This design was run with a modified .lib file in place of the original IHP SG13G2 PDK's. Gate delays, capacitances and power were changed (see the excerpt below), so these are not the results of the original IHP SG13G2. The PDK's .lef, .gds and wire RC files are unchanged.

--- src/rtl/lsu_ctrl.sv ---
// Load/store unit: steers byte lanes and enables toward a req/ack data memory,
// formats load data, rejects misaligned word accesses and bounds the ack wait.
module lsu_ctrl #(
    parameter int ADDR_W      = 32,
    parameter int TIMEOUT_CYC = 16
) (
    input  logic              i_clk,
    input  logic              i_rst_n,
    input  logic              i_lsu_vld,
    output logic              o_lsu_rdy,
    input  logic              i_mem_rden,
    input  logic              i_mem_wren,
    input  logic              i_w_b_LSU,
    input  logic              i_l_unsigned,
    input  logic [31:0]       i_addr,
    input  logic [31:0]       i_wdata,
    output logic              o_stall,
    output logic [31:0]       o_rdata,
    output logic              o_rdata_vld,
    output logic              o_misalign,
    output logic              o_timeout,
    output logic              o_dmem_req,
    output logic              o_dmem_we,
    output logic [ADDR_W-1:0] o_dmem_addr,
    output logic [3:0]        o_dmem_be,
    output logic [31:0]       o_dmem_wdata,
    input  logic              i_dmem_ack,
    input  logic [31:0]       i_dmem_rdata
);

    localparam int CNT_W = (TIMEOUT_CYC > 1) ? $clog2(TIMEOUT_CYC + 1) : 1;
    // Expiry is the cycle in which the counter holds TIMEOUT_CYC-1 (the TIMEOUT_CYC-th REQ cycle).
    localparam logic [CNT_W-1:0] TO_LAST = CNT_W'((TIMEOUT_CYC > 0) ? TIMEOUT_CYC - 1 : 0);

    typedef enum logic [1:0] {IDLE, REQ, DONE} state_t;

    state_t              state_q, state_d;
    logic [CNT_W-1:0]    cnt_q, cnt_d;
    logic [ADDR_W-1:0]   addr_q, addr_d;
    logic [1:0]          lane_q, lane_d;
    logic                byte_q, byte_d;
    logic                uns_q, uns_d;
    logic                we_q, we_d;
    logic [3:0]          be_q, be_d;
    logic [31:0]         wdata_q, wdata_d;
    logic [31:0]         rdata_q, rdata_d;
    logic                mis_q, mis_d;
    logic                to_q, to_d;

    logic                op_req;
    logic                misaligned;
    logic                accept;
    logic                expire;
    logic [7:0]          sel_byte;
    logic [31:0]         fmt_data;

    assign op_req     = i_lsu_vld & (i_mem_rden | i_mem_wren);
    assign misaligned = ~i_w_b_LSU & (i_addr[1:0] != 2'b00);
    assign accept     = (state_q == IDLE) & op_req & ~misaligned;
    assign expire     = (TIMEOUT_CYC != 0) && (cnt_q == TO_LAST);

    assign sel_byte = i_dmem_rdata[{lane_q, 3'b000} +: 8];
    assign fmt_data = !byte_q ? i_dmem_rdata :
                      uns_q   ? {24'h000000, sel_byte} :
                                {{24{sel_byte[7]}}, sel_byte};

    always_ff @(posedge i_clk or negedge i_rst_n) begin
        if (!i_rst_n) begin
            state_q <= IDLE;
            cnt_q   <= '0;
            addr_q  <= '0;
            lane_q  <= '0;
            byte_q  <= 1'b0;
            uns_q   <= 1'b0;
            we_q    <= 1'b0;
            be_q    <= '0;
            wdata_q <= '0;
            rdata_q <= '0;
            mis_q   <= 1'b0;
            to_q    <= 1'b0;
        end else begin
            state_q <= state_d;
            cnt_q   <= cnt_d;
            addr_q  <= addr_d;
            lane_q  <= lane_d;
            byte_q  <= byte_d;
            uns_q   <= uns_d;
            we_q    <= we_d;
            be_q    <= be_d;
            wdata_q <= wdata_d;
            rdata_q <= rdata_d;
            mis_q   <= mis_d;
            to_q    <= to_d;
        end
    end

    always_comb begin
        state_d = state_q;
        cnt_d   = cnt_q;
        addr_d  = addr_q;
        lane_d  = lane_q;
        byte_d  = byte_q;
        uns_d   = uns_q;
        we_d    = we_q;
        be_d    = be_q;
        wdata_d = wdata_q;
        rdata_d = rdata_q;
        mis_d   = 1'b0;
        to_d    = to_q;

        case (state_q)
            IDLE: begin
                if (op_req && misaligned) begin
                    mis_d = 1'b1;
                end else if (accept) begin
                    state_d = REQ;
                    cnt_d   = '0;
                    addr_d  = {i_addr[ADDR_W-1:2], 2'b00};
                    lane_d  = i_addr[1:0];
                    byte_d  = i_w_b_LSU;
                    uns_d   = i_l_unsigned;
                    we_d    = i_mem_wren;
                    to_d    = 1'b0;
                    if (i_w_b_LSU) begin
                        be_d    = 4'b0001 << i_addr[1:0];
                        wdata_d = {4{i_wdata[7:0]}};
                    end else begin
                        be_d    = 4'hF;
                        wdata_d = i_wdata;
                    end
                end
            end
            REQ: begin
                cnt_d = cnt_q + 1'b1;
                // Ack takes priority over a coincident expiry.
                if (i_dmem_ack) begin
                    if (!we_q) rdata_d = fmt_data;
                    state_d = DONE;
                end else if (expire) begin
                    if (!we_q) rdata_d = '0;
                    to_d    = 1'b1;
                    state_d = DONE;
                end
            end
            DONE: begin
                state_d = IDLE;
            end
            default: begin
                state_d = IDLE;
            end
        endcase
    end

    assign o_lsu_rdy    = i_rst_n & (state_q == IDLE);
    assign o_stall      = i_rst_n & (accept | (state_q == REQ));
    assign o_dmem_req   = (state_q == REQ);
    assign o_dmem_we    = we_q;
    assign o_dmem_addr  = addr_q;
    assign o_dmem_be    = be_q;
    assign o_dmem_wdata = wdata_q;
    assign o_rdata      = rdata_q;
    assign o_rdata_vld  = (state_q == DONE) & ~we_q;
    assign o_timeout    = (state_q == DONE) & to_q;
    assign o_misalign   = mis_q;

endmodule

--- config.mk ---
export PLATFORM = ihp-sg13g2
export DESIGN_NAME = lsu_ctrl
export DESIGN_NICKNAME = d
export VERILOG_FILES = /design/src/rtl/lsu_ctrl.sv
export SDC_FILE = /design/constraint.sdc
export NUM_CORES = 1
export LEC_CHECK = 0
export BUFFER_PORTS_ARGS = -buffer_cell sg13g2_buf_2
export CAP_MARGIN = 20
export CORE_ASPECT_RATIO = 2
export CORE_MARGIN = 24
export CORE_UTILIZATION = 55
export CTS_CLUSTER_SIZE = 4
export DETAILED_ROUTE_END_ITERATION = 8
export HOLD_SLACK_MARGIN = 0.08
export LIB_FILES = /design/modified/sg13g2_stdcell_typ_1p20V_25C.lib
export PLACE_DENSITY = 0.85
export SLEW_MARGIN = 5
export SYNTH_ARGS = -nofsm -noshare
export SYNTH_HDL_FRONTEND = slang
export SYNTH_SLANG_ARGS = --single-unit
--- constraint.sdc ---
create_clock -name i_clk -period 2 [get_ports i_clk]
set_clock_uncertainty 0.15 [all_clocks]
set_input_delay 0.2 -clock i_clk [delete_from_list [all_inputs] [get_ports i_clk]]
set_output_delay 0.2 -clock i_clk [all_outputs]
set_load 0.02 [all_outputs]
--- ihp-sg13g2_excerpts/config.mk ---
# Some lines of ihp-sg13g2/config.mk
# The design's config.mk overrides what is set with ?=.
export DONT_USE_CELLS += \
sg13g2_lgcp_1 \
sg13g2_sighold \
sg13g2_slgcp_1 \
sg13g2_dfrbp_2
export IO_PLACER_V ?= Metal2
export IO_PLACER_H ?= Metal3
export MIN_ROUTING_LAYER    ?= Metal2
export MAX_ROUTING_LAYER    ?= Metal5
--- ihp-sg13g2_excerpts/tech.lef ---
# Some lines of ihp-sg13g2/lef/sg13g2_tech.lef
LAYER Metal1
  TYPE ROUTING ;
  DIRECTION HORIZONTAL ;
  PITCH 0.42 ;
  WIDTH 0.16 ;
END Metal1
LAYER Metal2
  TYPE ROUTING ;
  DIRECTION VERTICAL ;
  PITCH 0.48 ;
  WIDTH 0.20 ;
END Metal2
LAYER Metal3
  TYPE ROUTING ;
  DIRECTION HORIZONTAL ;
  PITCH 0.42 ;
  WIDTH 0.20 ;
END Metal3
LAYER Metal4
  TYPE ROUTING ;
  DIRECTION VERTICAL ;
  PITCH 0.48 ;
  WIDTH 0.20 ;
END Metal4
LAYER Metal5
  TYPE ROUTING ;
  DIRECTION HORIZONTAL ;
  PITCH 0.42 ;
  WIDTH 0.20 ;
END Metal5
# Some lines of ihp-sg13g2/lef/sg13g2_stdcell.lef
SITE CoreSite
  CLASS CORE ;
  SIZE 0.48 BY 3.78 ;
END CoreSite
--- ihp-sg13g2_excerpts/setRC.tcl ---
# Some lines of ihp-sg13g2/setRC.tcl
# kohm/um and pF/um, for estimates until the routed wires are extracted.
set_layer_rc -layer Metal2 -resistance 2.53519E-03 -capacitance 1.69121E-04
set_layer_rc -layer Metal3 -resistance 1.54329E-03 -capacitance 1.82832E-04
set_layer_rc -layer Metal4 -resistance 6.31424E-04 -capacitance 1.66454E-04
set_layer_rc -layer Metal5 -resistance 6.84051E-04 -capacitance 8.57431E-05
set_wire_rc -signal -resistance 2.07259E-03 -capacitance 1.73072E-04
set_wire_rc -clock -resistance 2.48603E-03 -capacitance 1.44812E-04
--- ihp-sg13g2_excerpts/modified/cells.lib ---
/* modified .lib (not the original values) */
/* An excerpt, not the whole library; the values are the modified ones that the flow read. It holds,
   for a selection of cell families, the type with the most instances after synthesis of the first
   run. It also covers part of the worst setup path after layout of the first run. Some of that
   path's arcs have their delay table, with only the index points near the path's slews and loads.
   Of an arc's conditions, only those that set its delay on the path are kept. The other tables are
   samples, cut to their first index points. Other cells, attributes and tables are omitted. */
/* /design/modified/sg13g2_stdcell_typ_1p20V_25C.lib (modified) */
library (sg13g2_stdcell_typ_1p20V_25C) {
  delay_model : table_lookup;
  capacitive_load_unit (1,pf);
  leakage_power_unit : "1pW";
  time_unit : "1ns";
  voltage_unit : "1V";
  nom_voltage : 1.2;
  power_lut_template (POWER_7x7ds1) {
    variable_1 : input_transition_time;
    variable_2 : total_output_net_capacitance;
  }
  lu_table_template (TIMING_DELAY_7x7ds1) {
    variable_1 : input_net_transition;
    variable_2 : total_output_net_capacitance;
  }
  power_lut_template (passive_POWER_7x1ds1) {
    variable_1 : input_transition_time;
  }
  cell (sg13g2_a21oi_1) {
    area : 9.072;
    cell_leakage_power : 78.9891;
    pin (Y) {
      direction : "output";
      function : "!((A1*A2)+B1)";
      max_capacitance : 0.3;
      timing () {
        related_pin : "A1";
        timing_sense : negative_unate;
        timing_type : combinational;
        cell_rise (TIMING_DELAY_7x7ds1) {
          index_1 ("0.0186, 0.0966, 0.174");
          index_2 ("0.001, 0.0234");
          values ( \
            "0.0487866, 0.185851", \
            "0.0755537, 0.219608", \
            "0.0902061, 0.24799" \
          );
        }
      }
    }
    pin (A1) {
      direction : "input";
      capacitance : 0.00250155;
    }
    pin (A2) {
      direction : "input";
      capacitance : 0.00253108;
    }
    pin (B1) {
      direction : "input";
      capacitance : 0.00238898;
    }
  }
  cell (sg13g2_and2_1) {
    area : 9.072;
    cell_leakage_power : 56.4201;
    pin (X) {
      direction : "output";
      function : "(A*B)";
      max_capacitance : 0.3;
    }
    pin (A) {
      direction : "input";
      capacitance : 0.00256799;
    }
    pin (B) {
      direction : "input";
      capacitance : 0.00256148;
    }
  }
  cell (sg13g2_and3_1) {
    area : 12.7008;
    pin (X) {
      direction : "output";
      function : "(A*B*C)";
      max_capacitance : 0.3;
      timing () {
        related_pin : "B";
        timing_sense : positive_unate;
        timing_type : combinational;
        cell_fall (TIMING_DELAY_7x7ds1) {
          index_1 ("0.0186, 0.0966");
          index_2 ("0.001, 0.0234");
          values ( \
            "0.0407078, 0.076446", \
            "0.0635488, 0.0999366" \
          );
        }
      }
    }
    pin (A) {
      direction : "input";
      capacitance : 0.00256108;
    }
    pin (B) {
      direction : "input";
      capacitance : 0.00253955;
    }
    pin (C) {
      direction : "input";
      capacitance : 0.0025477;
    }
  }
  cell (sg13g2_buf_1) {
    area : 7.2576;
    cell_leakage_power : 48.5395;
    pin (X) {
      direction : "output";
      function : "A";
      max_capacitance : 0.3;
    }
    pin (A) {
      direction : "input";
      capacitance : 0.00196915;
    }
  }
  cell (sg13g2_buf_2) {
    area : 9.072;
    pin (X) {
      direction : "output";
      function : "A";
      max_capacitance : 0.6;
      timing () {
        related_pin : "A";
        timing_sense : positive_unate;
        timing_type : combinational;
        cell_fall (TIMING_DELAY_7x7ds1) {
          index_1 ("0.0186, 0.0966");
          index_2 ("0.001, 0.0468, 0.078");
          values ( \
            "0.0354077, 0.0710894, 0.0914695", \
            "0.0564506, 0.0928864, 0.113316" \
          );
        }
      }
    }
    pin (A) {
      direction : "input";
      capacitance : 0.00227876;
    }
  }
  cell (sg13g2_dfrbpq_1) {
    area : 48.9888;
    cell_leakage_power : 209.312;
    pin (Q) {
      direction : "output";
      function : "IQ";
      max_capacitance : 0.3;
      timing () {
        related_pin : "CLK";
        timing_sense : non_unate;
        timing_type : rising_edge;
        cell_rise (TIMING_DELAY_7x7ds1) {
          index_1 ("0.0186, 0.0966");
          index_2 ("0.001, 0.0234, 0.039");
          values ( \
            "0.10004, 0.141796, 0.169518", \
            "0.124085, 0.166209, 0.194006" \
          );
        }
      }
    }
    pin (CLK) {
      direction : "input";
      capacitance : 0.00265889;
      internal_power () {
        rise_power (passive_POWER_7x1ds1) {
          index_1 ("0.0186, 0.0966");
          values ( \
            "0.0102735, 0.00991427" \
          );
        }
      }
    }
    pin (D) {
      direction : "input";
      capacitance : 0.00136284;
    }
    pin (RESET_B) {
      direction : "input";
      capacitance : 0.00488319;
    }
    ff (IQ,IQN) {
      clear : "RESET_B'";
      clocked_on : "CLK";
      next_state : "D";
    }
  }
  cell (sg13g2_dlygate4sd3_1) {
    area : 16.3296;
    pin (X) {
      direction : "output";
      function : "A";
      max_capacitance : 0.3;
      timing () {
        related_pin : "A";
        timing_sense : positive_unate;
        timing_type : combinational;
        cell_fall (TIMING_DELAY_7x7ds1) {
          index_1 ("0.0186, 0.0966");
          index_2 ("0.001, 0.0234");
          values ( \
            "0.208179, 0.25349", \
            "0.233203, 0.2785" \
          );
        }
      }
    }
    pin (A) {
      direction : "input";
      capacitance : 0.00130652;
    }
  }
  cell (sg13g2_inv_1) {
    area : 5.4432;
    cell_leakage_power : 29.6115;
    pin (Y) {
      direction : "output";
      function : "!(A)";
      max_capacitance : 0.3;
      timing () {
        related_pin : "A";
        timing_sense : negative_unate;
        timing_type : combinational;
        cell_rise (TIMING_DELAY_7x7ds1) {
          index_1 ("0.0186, 0.0966, 0.174");
          index_2 ("0.001, 0.0234");
          values ( \
            "0.0123388, 0.0509381", \
            "0.0239, 0.0764274", \
            "0.0296756, 0.096618" \
          );
        }
      }
    }
    pin (A) {
      direction : "input";
      capacitance : 0.0029248;
    }
  }
  cell (sg13g2_mux2_1) {
    area : 18.144;
    cell_leakage_power : 184.754;
    pin (X) {
      direction : "output";
      function : "(!S*A0)+(S*A1)";
      max_capacitance : 0.3;
      timing () {
        related_pin : "S";
        timing_sense : negative_unate;
        timing_type : combinational;
        when : "(A0 * !A1)";
        cell_fall (TIMING_DELAY_7x7ds1) {
          index_1 ("0.0966, 0.174");
          index_2 ("0.001, 0.0234, 0.039");
          values ( \
            "0.122114, 0.168978, 0.194715", \
            "0.137219, 0.183999, 0.209841" \
          );
        }
      }
      internal_power () {
        related_pin : "S";
        rise_power (POWER_7x7ds1) {
          index_1 ("0.0186, 0.0966, 0.174");
          index_2 ("0.001, 0.0234, 0.039");
          values ( \
            "0.0058999, 0.00614729, 0.00616517", \
            "0.00584053, 0.00607537, 0.00611333", \
            "0.00582025, 0.00600907, 0.00604911" \
          );
        }
      }
    }
    pin (A0) {
      direction : "input";
      capacitance : 0.00286397;
    }
    pin (A1) {
      direction : "input";
      capacitance : 0.00297115;
    }
    pin (S) {
      direction : "input";
      capacitance : 0.00520182;
    }
  }
  cell (sg13g2_nand2_1) {
    area : 7.2576;
    cell_leakage_power : 33.3107;
    pin (Y) {
      direction : "output";
      function : "!(A*B)";
      max_capacitance : 0.3;
    }
    pin (A) {
      direction : "input";
      capacitance : 0.00265506;
    }
    pin (B) {
      direction : "input";
      capacitance : 0.00273987;
    }
  }
  cell (sg13g2_nand2_2) {
    area : 10.8864;
    pin (Y) {
      direction : "output";
      function : "!(A*B)";
      max_capacitance : 0.6;
      timing () {
        related_pin : "A";
        timing_sense : negative_unate;
        timing_type : combinational;
        cell_rise (TIMING_DELAY_7x7ds1) {
          index_1 ("0.0186, 0.0966");
          index_2 ("0.001, 0.0468, 0.078, 0.1296");
          values ( \
            "0.0126758, 0.0537497, 0.0806409, 0.12506", \
            "0.0241626, 0.0801982, 0.108023, 0.152677" \
          );
        }
      }
    }
    pin (A) {
      direction : "input";
      capacitance : 0.00514429;
    }
    pin (B) {
      direction : "input";
      capacitance : 0.00525608;
    }
  }
  cell (sg13g2_nor2_1) {
    area : 7.2576;
    cell_leakage_power : 44.7787;
    pin (Y) {
      direction : "output";
      function : "!(A+B)";
      max_capacitance : 0.3;
      timing () {
        related_pin : "A";
        timing_sense : negative_unate;
        timing_type : combinational;
        cell_rise (TIMING_DELAY_7x7ds1) {
          index_1 ("0.0186, 0.0966, 0.174");
          index_2 ("0.001, 0.0234, 0.039");
          values ( \
            "0.0436258, 0.179834, 0.273204", \
            "0.068235, 0.212202, 0.305886", \
            "0.0816067, 0.240444, 0.335323" \
          );
        }
      }
    }
    pin (A) {
      direction : "input";
      capacitance : 0.00334475;
    }
    pin (B) {
      direction : "input";
      capacitance : 0.00321097;
    }
  }
  cell (sg13g2_o21ai_1) {
    area : 9.072;
    cell_leakage_power : 96.2464;
    pin (Y) {
      direction : "output";
      function : "!((A1+A2)*B1)";
      max_capacitance : 0.3;
      timing () {
        related_pin : "A1";
        timing_sense : negative_unate;
        timing_type : combinational;
        cell_rise (TIMING_DELAY_7x7ds1) {
          index_1 ("0.0186, 0.0966, 0.174");
          index_2 ("0.001, 0.0234, 0.039");
          values ( \
            "0.0661731, 0.221391, 0.327674", \
            "0.0943948, 0.253472, 0.360035", \
            "0.112745, 0.280927, 0.387881" \
          );
        }
      }
      internal_power () {
        related_pin : "B1";
        rise_power (POWER_7x7ds1) {
          index_1 ("0.0186, 0.0966, 0.174");
          index_2 ("0.001, 0.0234");
          values ( \
            "0.00108747, 0.00141724", \
            "0.000988987, 0.00126568", \
            "0.0010842, 0.0011728" \
          );
        }
      }
    }
    pin (A1) {
      direction : "input";
      capacitance : 0.00337155;
    }
    pin (A2) {
      direction : "input";
      capacitance : 0.0033406;
    }
    pin (B1) {
      direction : "input";
      capacitance : 0.00320963;
    }
  }
  cell (sg13g2_or2_1) {
    area : 9.072;
    cell_leakage_power : 63.1923;
    pin (X) {
      direction : "output";
      function : "(A+B)";
      max_capacitance : 0.3;
      timing () {
        related_pin : "B";
        timing_sense : positive_unate;
        timing_type : combinational;
        cell_fall (TIMING_DELAY_7x7ds1) {
          index_1 ("0.0186, 0.0966, 0.174");
          index_2 ("0.001, 0.0234");
          values ( \
            "0.0868765, 0.152303", \
            "0.119157, 0.185457", \
            "0.142051, 0.209882" \
          );
        }
      }
    }
    pin (A) {
      direction : "input";
      capacitance : 0.00239469;
    }
    pin (B) {
      direction : "input";
      capacitance : 0.00222821;
    }
  }
  cell (sg13g2_tielo) {
    area : 7.2576;
    cell_leakage_power : 24.8746;
    pin (L_LO) {
      direction : "output";
      function : "0";
    }
  }
  cell (sg13g2_xnor2_1) {
    area : 14.5152;
    cell_leakage_power : 101.279;
    pin (Y) {
      direction : "output";
      function : "!(A^B)";
      max_capacitance : 0.3;
      timing () {
        related_pin : "A";
        timing_sense : non_unate;
        timing_type : combinational;
        cell_rise (TIMING_DELAY_7x7ds1) {
          index_1 ("0.0186, 0.0966");
          index_2 ("0.001, 0.0234");
          values ( \
            "0.0522203, 0.178958", \
            "0.0786603, 0.20984" \
          );
        }
      }
    }
    pin (A) {
      direction : "input";
      capacitance : 0.00522826;
    }
    pin (B) {
      direction : "input";
      capacitance : 0.00473213;
    }
  }
}
The following results are with the modified .lib, not the original.
# Use of the excerpt's cells after synthesis of the first run
# synth_cell_usage
cell_type	n	total_area_um2
dfrbpq_1	112	5486.7
o21ai_1	71	644.1
mux2_1	69	1251.9
inv_1	65	353.8
a21oi_1	39	353.8
nand2_1	18	130.6
buf_1	11	79.8
buf_2	9	81.6
nor2_1	7	50.8
and2_1	6	54.4
or2_1	2	18.1
xnor2_1	1	14.5
and3_1	1	12.7
nand2_2	1	10.9
tielo	1	7.3
types not in the excerpt (17)	74	981.4
all cells	487	9532.7

# Worst setup path after layout of the first run, arc by arc
# Loads are pin plus wire capacitance. Wire resistance can move a delay away from a plain table lookup.
# layout_launch
path_type	input to register
port_arrival_ns	0.2000
# layout_arcs
cell_type	arc	edge_in_out	wire_delay_in_ns	in_slew_ns	fanout	output_load_pF	arc_delay_ns
dlygate4sd3_1	A to X	fall to fall	0.0000	0.0001	1	0.0046	0.2095
buf_2	A to X	fall to fall	0.0001	0.0239	2	0.0117	0.0451
or2_1	B to X	fall to fall	0.0001	0.0176	3	0.0212	0.1450
and3_1	B to X	fall to fall	0.0005	0.0827	2	0.0060	0.0675
buf_1	A to X	fall to fall	0.0000	0.0190	8	0.0304	0.0716
nand2_2	A to Y	fall to rise	0.0003	0.0579	6	0.0588	0.0764
buf_1	A to X	rise to rise	0.0011	0.0829	6	0.0380	0.1065
buf_1	A to X	rise to rise	0.0003	0.0929	7	0.0550	0.1360
buf_1	A to X	rise to rise	0.0003	0.1326	7	0.0527	0.1393
mux2_1	S to X	rise to fall	0.0011	0.1272	1	0.0061	0.1387
dlygate4sd3_1	A to X	fall to fall	0.0001	0.0301	1	0.0062	0.2224
# layout_capture
t_arrival_ns	1.5621
t_required_ns	1.9247
slack_ns	0.3626

The following results are with the modified .lib, not the original.
==> metrics.cfg, run 1 <==
[cts]
post-cts-setup-buffers = 0
clk_pin_slew_ns = 0.01
cts_num_sinks = 112
cts_buffer_depth = 2
cts.htree.levels = 4
clock-root-buffer = buf_8
numCtsBuffers = 17
tritoncts = built
clkLatencyLatePin_ns = 0.15
cts.repair.resized = 0

[global_routing]
grt.metal3_usage_pct = 16.8
grt_pass1_vias = 5370
metal2_usage_pct = 34.8
grt.metal4_usage_pct = 1.56
overflow = 0
track_usage_pct = 12.7
busiest_layer = Metal2
antenna_found_initial = 0
grt_max_degree = 17
grt_pass1_wl_um = 44200

[floorplan]
core_area_um2 = 16800
num_rows = 48
start_util_pct = 56.7
die_area_um2 = 33000
die_w_um = 141
die_y_um = 234
num_io_pins = 211
nWellTaps = 0

[sta]
grt_setup_unrepaired = false
relSlewSlack_pct = 91.1
fmax_mhz = 611
setup_violations = 0
whs_ns = 0.0646
worst_pin_slew_ns = 0.224
final_max_slew_viol_count = 0
fin_crit_sh_pct = 81.9
drv_fanout = 1
setup_tns_ns = 0
fin_crit_ns = 1.64
hold_viol = 0

[routing]
finalWirelength_um = 30900
firstDrtPassIters = 5
antenna_left = 0
drc = 0
routed_via_density = 6.24
drt_iter0_drc = 434
vias = 5465
wl_per_cell_um = 35.3

[worst_setup_path]
end_kind = register
cp_data_required_time_ns = 1.92
critPathArrivalTime_ns = 1.56
critPathLaunchType = input pin
path_class = input pin to register
critPathMaxFanout = 8

[power]
power_w = 0.00820
power_density_nw_per_um2 = 567
swShare_pct = 28.0
p_switching_w = 0.00230
pwr-share-comb_pct = 31.6
power.leakage_nw = 147
clkPwrFrac_pct = 17.5
power.internal_w = 0.00590
ir_worst_vdd_mv = 6.30
pwr-share-seq_pct = 50.9

[final_layout]
multiInputGateArea_um2 = 3200
nNetsFinal = 982
syn2layout_area_growth_pct = 51.8
regArea_um2 = 5490
drive_above_1_share_pct = 26.7
final_cell_mix = 208 x buf_2, 148 x dlygate4sd3_1, 112 x dfrbpq_1
nFillCells = 468
diodes = 0
fin_cells = 876
final_common_cell = buf_2

[outcome]
outcome = complete, but fails checks
violations = max-fanout violations

[placement]
port_buffers = 208
place_congestion = 0.620
dp.cells = 711
hpwl_um = 19400

[synth]
syn_area_um2 = 9530
netlist_instances = 487
synth_seq_cells = 112
ys_types = 32
seq_area_frac_synth_pct = 57.6
syn_avg_cell_area_um2 = 19.6
yosys_warnings = 1

[run]
drv_cap = 0

[hold_path]
hp-class = register to register

## cells by family (layout without fill, tap and decap cells)
logic type / Yosys count / in the layout / share of synthesized area [%]
AO/OA/AOI/OAI: 123 / 123 / 12.1
AND/OR/NAND/NOR: 80 / 80 / 7.65
other: 1 / 2 / 0.0761
XOR/XNOR: 2 / 2 / 0.305
buffers and inverters: 99 / 487 / 8.76
multiplexers: 70 / 70 / 13.5
flip-flops: 112 / 112 / 57.6
## final cells by class
| type | instances | area share (%) |
|---|---|---|
| Inverter | 65 | 2.45 |
| Clock buffer | 17 | 5.18 |
| Sequential cell | 112 | 37.9 |
| Multi-Input combinational cell | 275 | 22.1 |
| Timing Repair Buffer | 405 | 32.2 |
| Tie cell | 2 | 0.100 |
## power groups by stage
stage	clock, W	sequential, W	combinational, W
finish	0.00144	0.00417	0.00259
global route	0.00152	0.00424	0.00278
CTS	0.00143	0.00412	0.00246
detailed placement	0	0.00414	0.00181
global placement	0	0.00411	0.00176
floorplan	0	0.00450	0.000623
## metal layers
metal   up-vias  wire length, µm
Metal4        8             2570
Metal5        -                9
Metal3      347            12000
Metal2     2625            16300
Metal1     2485                -
## registers in the layout (all words and copies together), names as in the netlist, 2 cells and up
register and cells:
lane_q 2, o_dmem_be 4, o_dmem_addr 30, o_dmem_wdata 32, cnt_q 5, o_rdata 32
state_q 2
## critical path: stages
cell and delay (ns):
dlygate4sd3_1 0.21, buf_2 0.05, or2_1 0.15, and3_1 0.07, buf_1 0.07, nand2_2 0.08, buf_1 0.11, buf_1 0.14
buf_1 0.14, mux2_1 0.14, dlygate4sd3_1 0.22
## metrics by stage
| step | worst slack [ns] | cell area, µm² | util [%] |
|---|---|---|---|
| after global routing | 0.331 | 14500 | 86.1 |
| after detailed placement | 0.685 | 11300 | 67.2 |
| after global placement | 0.730 | 11300 | 67.2 |
| after CTS | 0.484 | 14400 | 85.9 |
| after floorplan | 0.966 | 9540 | - |
| final | 0.363 | 14500 | 86.1 |
## worst paths after layout
check	depth (start not counted)	to	from	slack (ns)
hold reg to reg	2	o_rdata[23]	o_rdata[23]	0.06
min in group asynchronous	2	o_dmem_wdata[0]	i_rst_n	0.24
hold / removal	2	o_rdata[23]	o_rdata[23]	0.06
setup / recovery	11	o_dmem_addr[7]	i_mem_wren	0.36
setup reg to reg	8	o_rdata[29]	cnt_q[0]	0.58
max in group asynchronous	6	o_rdata[5]	i_rst_n	0.97
## cells in the mapped netlist
| library cell | instances | area share, % |
|---|---|---|
| nor2b_2 | 1 | 0.13 |
| xnor2_1 | 1 | 0.15 |
| mux4_1 | 1 | 0.40 |
| a21oi_1 | 39 | 3.7 |
| or2_1 | 2 | 0.19 |
| buf_4 | 6 | 0.91 |
| and3_1 | 1 | 0.13 |
| tielo | 1 | 0.076 |
| nand3_1 | 8 | 0.76 |
| inv_1 | 65 | 3.7 |
| nor3_2 | 2 | 0.34 |
| nor3_1 | 3 | 0.29 |
| nor2_1 | 7 | 0.53 |
| and2_1 | 6 | 0.57 |
| buf_1 | 11 | 0.84 |
| o21ai_1 | 71 | 6.8 |
| and4_1 | 2 | 0.30 |
| nand3b_1 | 1 | 0.13 |
| buf_2 | 9 | 0.86 |
| a21o_1 | 9 | 1.2 |
| nand4_1 | 1 | 0.11 |
| a22oi_1 | 4 | 0.46 |
| nand2b_1 | 17 | 1.6 |
| buf_16 | 2 | 0.95 |
| nor2b_1 | 5 | 0.48 |
| dfrbpq_1 | 112 | 58 |
| xor2_1 | 1 | 0.15 |
| nand2_2 | 1 | 0.11 |
| buf_8 | 6 | 1.5 |
| nor2_2 | 5 | 0.57 |
| nand2_1 | 18 | 1.4 |
| mux2_1 | 69 | 13 |
## timing repair
item,4_1_cts,5_1_grt
hold endpoints to repair,99,2
hold buffers,146,2
endpoints found under the setup margin,0,0
Power figures use the tool's default switching activity.
==> run 2, diff against run 1 <==
Settings changed: ABC_AREA from default to 1, CORE_UTILIZATION 55 to 52, PLACE_DENSITY 0.85 to 0.79.
Clock period 2 ns to 1.7 ns, I/O delays scaled along.
The following results are with the modified .lib, not the original.
==> metrics.cfg, run 2 <==
[final_layout]
syn2layout_area_growth_pct = 57.3
nNetsFinal = 1295  ; +32%
fin_cells = 1189  ; +36%
final_cell_mix = 385 x nand2_1, 213 x dlygate4sd3_1, 210 x buf_2
drive_above_1_share_pct = 22.1  ; -4.6 points
diodes = 0  ; unchanged
nFillCells = 606  ; +29%
final_common_cell = nand2_1

[placement]
dp.cells = 959  ; +35%
hpwl_um = 20800  ; +6.9%
port_buffers = 208  ; unchanged
pre_cts_ws_ns = 0.488  ; -0.197 ns
place_congestion = 0.616  ; -0.66%

[worst_setup_path]
crit_family = buffers and inverters
crit_slowest_cell = nand3_1
end_kind = register
critPathArrivalTime_ns = 1.51  ; -0.05 ns
critPathMaxFanout = 8  ; unchanged
path_class = input pin to register
cp_data_required_time_ns = 1.63  ; -0.29 ns
r2r_slack_ns = 0.34  ; -0.24 ns
cpPeakStageDelay_ns = 0.25  ; +0.03 ns
cp_common_cell = buf_1
cp.buffers_inverters = 7  ; unchanged
critPathLaunchType = input pin
crit_chain = dlygate4sd3_1 -> buf_2 -> o21ai_1 -> nand3_1 -> buf_2 -> buf_1 -> buf_1 -> buf_1 -> nand2_1 -> nand2_1 -> dlygate4sd3_1

[synth]
yosysMostFrequentCell = nand2_1
syn_area_um2 = 10400  ; +9.6%
netlist_instances = 721  ; +48%
synth_comb_area_leader = simple AND/OR/NAND/NOR gates
seq_area_frac_synth_pct = 52.5  ; -5.0 points
yosys_warnings = 1  ; unchanged
yosys-top-cells-count = 385 x nand2_1, 112 x dfrbpq_1, 52 x inv_1, 34 x nand3_1, 32 x nand2b_1
muxShareOfSynthArea_pct = 0  ; -14 points
synth_area_leaders = dfrbpq_1 53%, nand2_1 27%, buf_8 3.8%
synth.largest_area_cell = dfrbpq_1
synth_seq_cells = 112  ; unchanged
yosysTopAreaCellShare_pct = 52.5  ; -5.0 points
synth_xor_area_share_pct = 0  ; -0.30 points
syn_avg_cell_area_um2 = 14.5  ; -26%
ys.flop_type = dfrbpq_1
synth_simple_gate_area_share_pct = 35.5  ; +28 points
ys_types = 17  ; -47%
synth_compound_area_share_pct = 2.43  ; -9.7 points

[global_routing]
overflow = 0  ; unchanged
grt_max_degree = 17  ; unchanged
grt_pass1_vias = 6585  ; +23%
track_usage_pct = 12.6  ; -0.16 points
antenna_found_initial = 0  ; unchanged
grt_pass1_wl_um = 50200  ; +14%

[cts]
clkLatencyLatePin_ns = 0.15  ; about the same
cts_buffer_depth = 2  ; unchanged
cts_num_sinks = 112  ; unchanged
cts.repair.resized = 0  ; unchanged
clock-root-buffer = buf_8
tritoncts = built
cts.htree.levels = 4  ; unchanged
clk_pin_slew_ns = 0.02  ; about the same
numCtsBuffers = 17  ; unchanged

[floorplan]
die_w_um = 148  ; +5.1%
start_util_pct = 53.2  ; -3.5 points
die_area_um2 = 36800  ; +11%
num_rows = 52  ; +8.3%
num_io_pins = 211  ; unchanged
die_y_um = 248  ; +6.1%
core_area_um2 = 19600  ; +17%
nWellTaps = 0  ; unchanged

[sta]
final_max_slew_viol_count = 0  ; unchanged
fmax_mhz = 633
setup_tns_ns = 0  ; unchanged
fin_crit_sh_pct = 93.0
setup_ws_ns = 0.119  ; -0.244 ns
setup_violations = 0  ; unchanged
fin_crit_ns = 1.58
relSlewSlack_pct = 89.2  ; -1.8 points
hold_viol = 0  ; unchanged
worst_pin_slew_ns = 0.270  ; +0.0462 ns
grt_setup_unrepaired = false
drv_fanout = 1  ; unchanged

[outcome]
outcome = complete, but fails checks
violations = max-fanout violations

[routing]
wl_per_cell_um = 29.5  ; -16%
antenna_left = 0  ; unchanged
firstDrtPassIters = 5  ; unchanged
drt_iter0_drc = 664  ; +53%
finalWirelength_um = 35100  ; +14%
drc = 0  ; unchanged
routed_via_density = 5.70  ; -8.7%
vias = 6774  ; +24%

[run]
drv_cap = 0  ; unchanged

[power]
power.leakage_nw = 170  ; +16%
ir_worst_vdd_mv = 8.30  ; +32%
power_density_nw_per_um2 = 599  ; +5.6%

[hold_path]
hp-class = register to register

==> run 2: final timing paths <==
path	start	endpoint	cells past startpoint
max in group asynchronous	i_rst_n	o_dmem_wdata[11]	6
hold / removal	cnt_q[4]	cnt_q[4]	3
setup / recovery	i_addr[0]	o_dmem_addr[25]	11
setup reg to reg	state_q[0]	o_dmem_addr[25]	11
min in group asynchronous	i_rst_n	o_dmem_addr[8]	2
hold reg to reg	cnt_q[4]	cnt_q[4]	3
==> run 2: cells by family (layout without fill, tap and decap cells) <==
logic type / Yosys count / after routing
AND/OR/NAND/NOR: 480 / 480
AO/OA/AOI/OAI: 28 / 28
flip-flops: 112 / 112
other: 1 / 2
buffers and inverters: 100 / 567
==> run 2: layer usage <==
metal / share of wire [%] / global-route usage [%] / up-vias / wire length (µm)
Metal4: 7.9 / 0.918 / 4 / 2780
Metal2: 50 / 32.8 / 3181 / 17500
Metal5: 0.040 / 0 / - / 14
Metal1: - / - / 3198 / -
Metal3: 42 / 18.3 / 391 / 14800
==> run 2: area by class of cell <==
class | instances | area [µm²] | share of cell area, %
repair buffers | 488 | 5860 | 35.6
inverters | 62 | 367 | 2.23
flip-flops and latches | 112 | 5490 | 33.4
tie cells | 2 | 14.5 | 0.0883
clock buffers | 17 | 749 | 4.56
multi-input cells | 508 | 3960 | 24.1
==> run 2: repair_timing <==
action	in CTS	in global routing
setup buffers	0	0
hold buffers	197	16
hold endpoints to repair	115	12
setup endpoints to repair	0	0
==> run 2: tightest hold or removal path, delay by kind of cell, from the launching register on <==
| family | cells | cell delay [ns] |
|---|---|---|
| AND/OR/NAND/NOR | 2 | 0.05 |
| flip-flops | 1 | 0.11 |
| buffers and inverters | 1 | 0.03 |
==> run 2: per-stage QoR <==
step	hold WS [ns]	utilization [%]	cell area (µm²)	total power, W
after floorplan	0.0143	-	10500	0.00600
after global placement	0.0169	62.2	12200	0.00687
after detailed placement	0.0201	62.2	12200	0.00692
after CTS	0.0319	82.4	16200	0.00949
after global routing	0.0806	83.7	16400	0.0103
final	0.0574	83.7	16400	0.00984
==> run 2: where the power goes <==
group	switching, W	internal, W
registers	0.000346	0.00447
logic	0.00177	0.00154
clock network	0.000709	0.00101
total	0.00282	0.00701
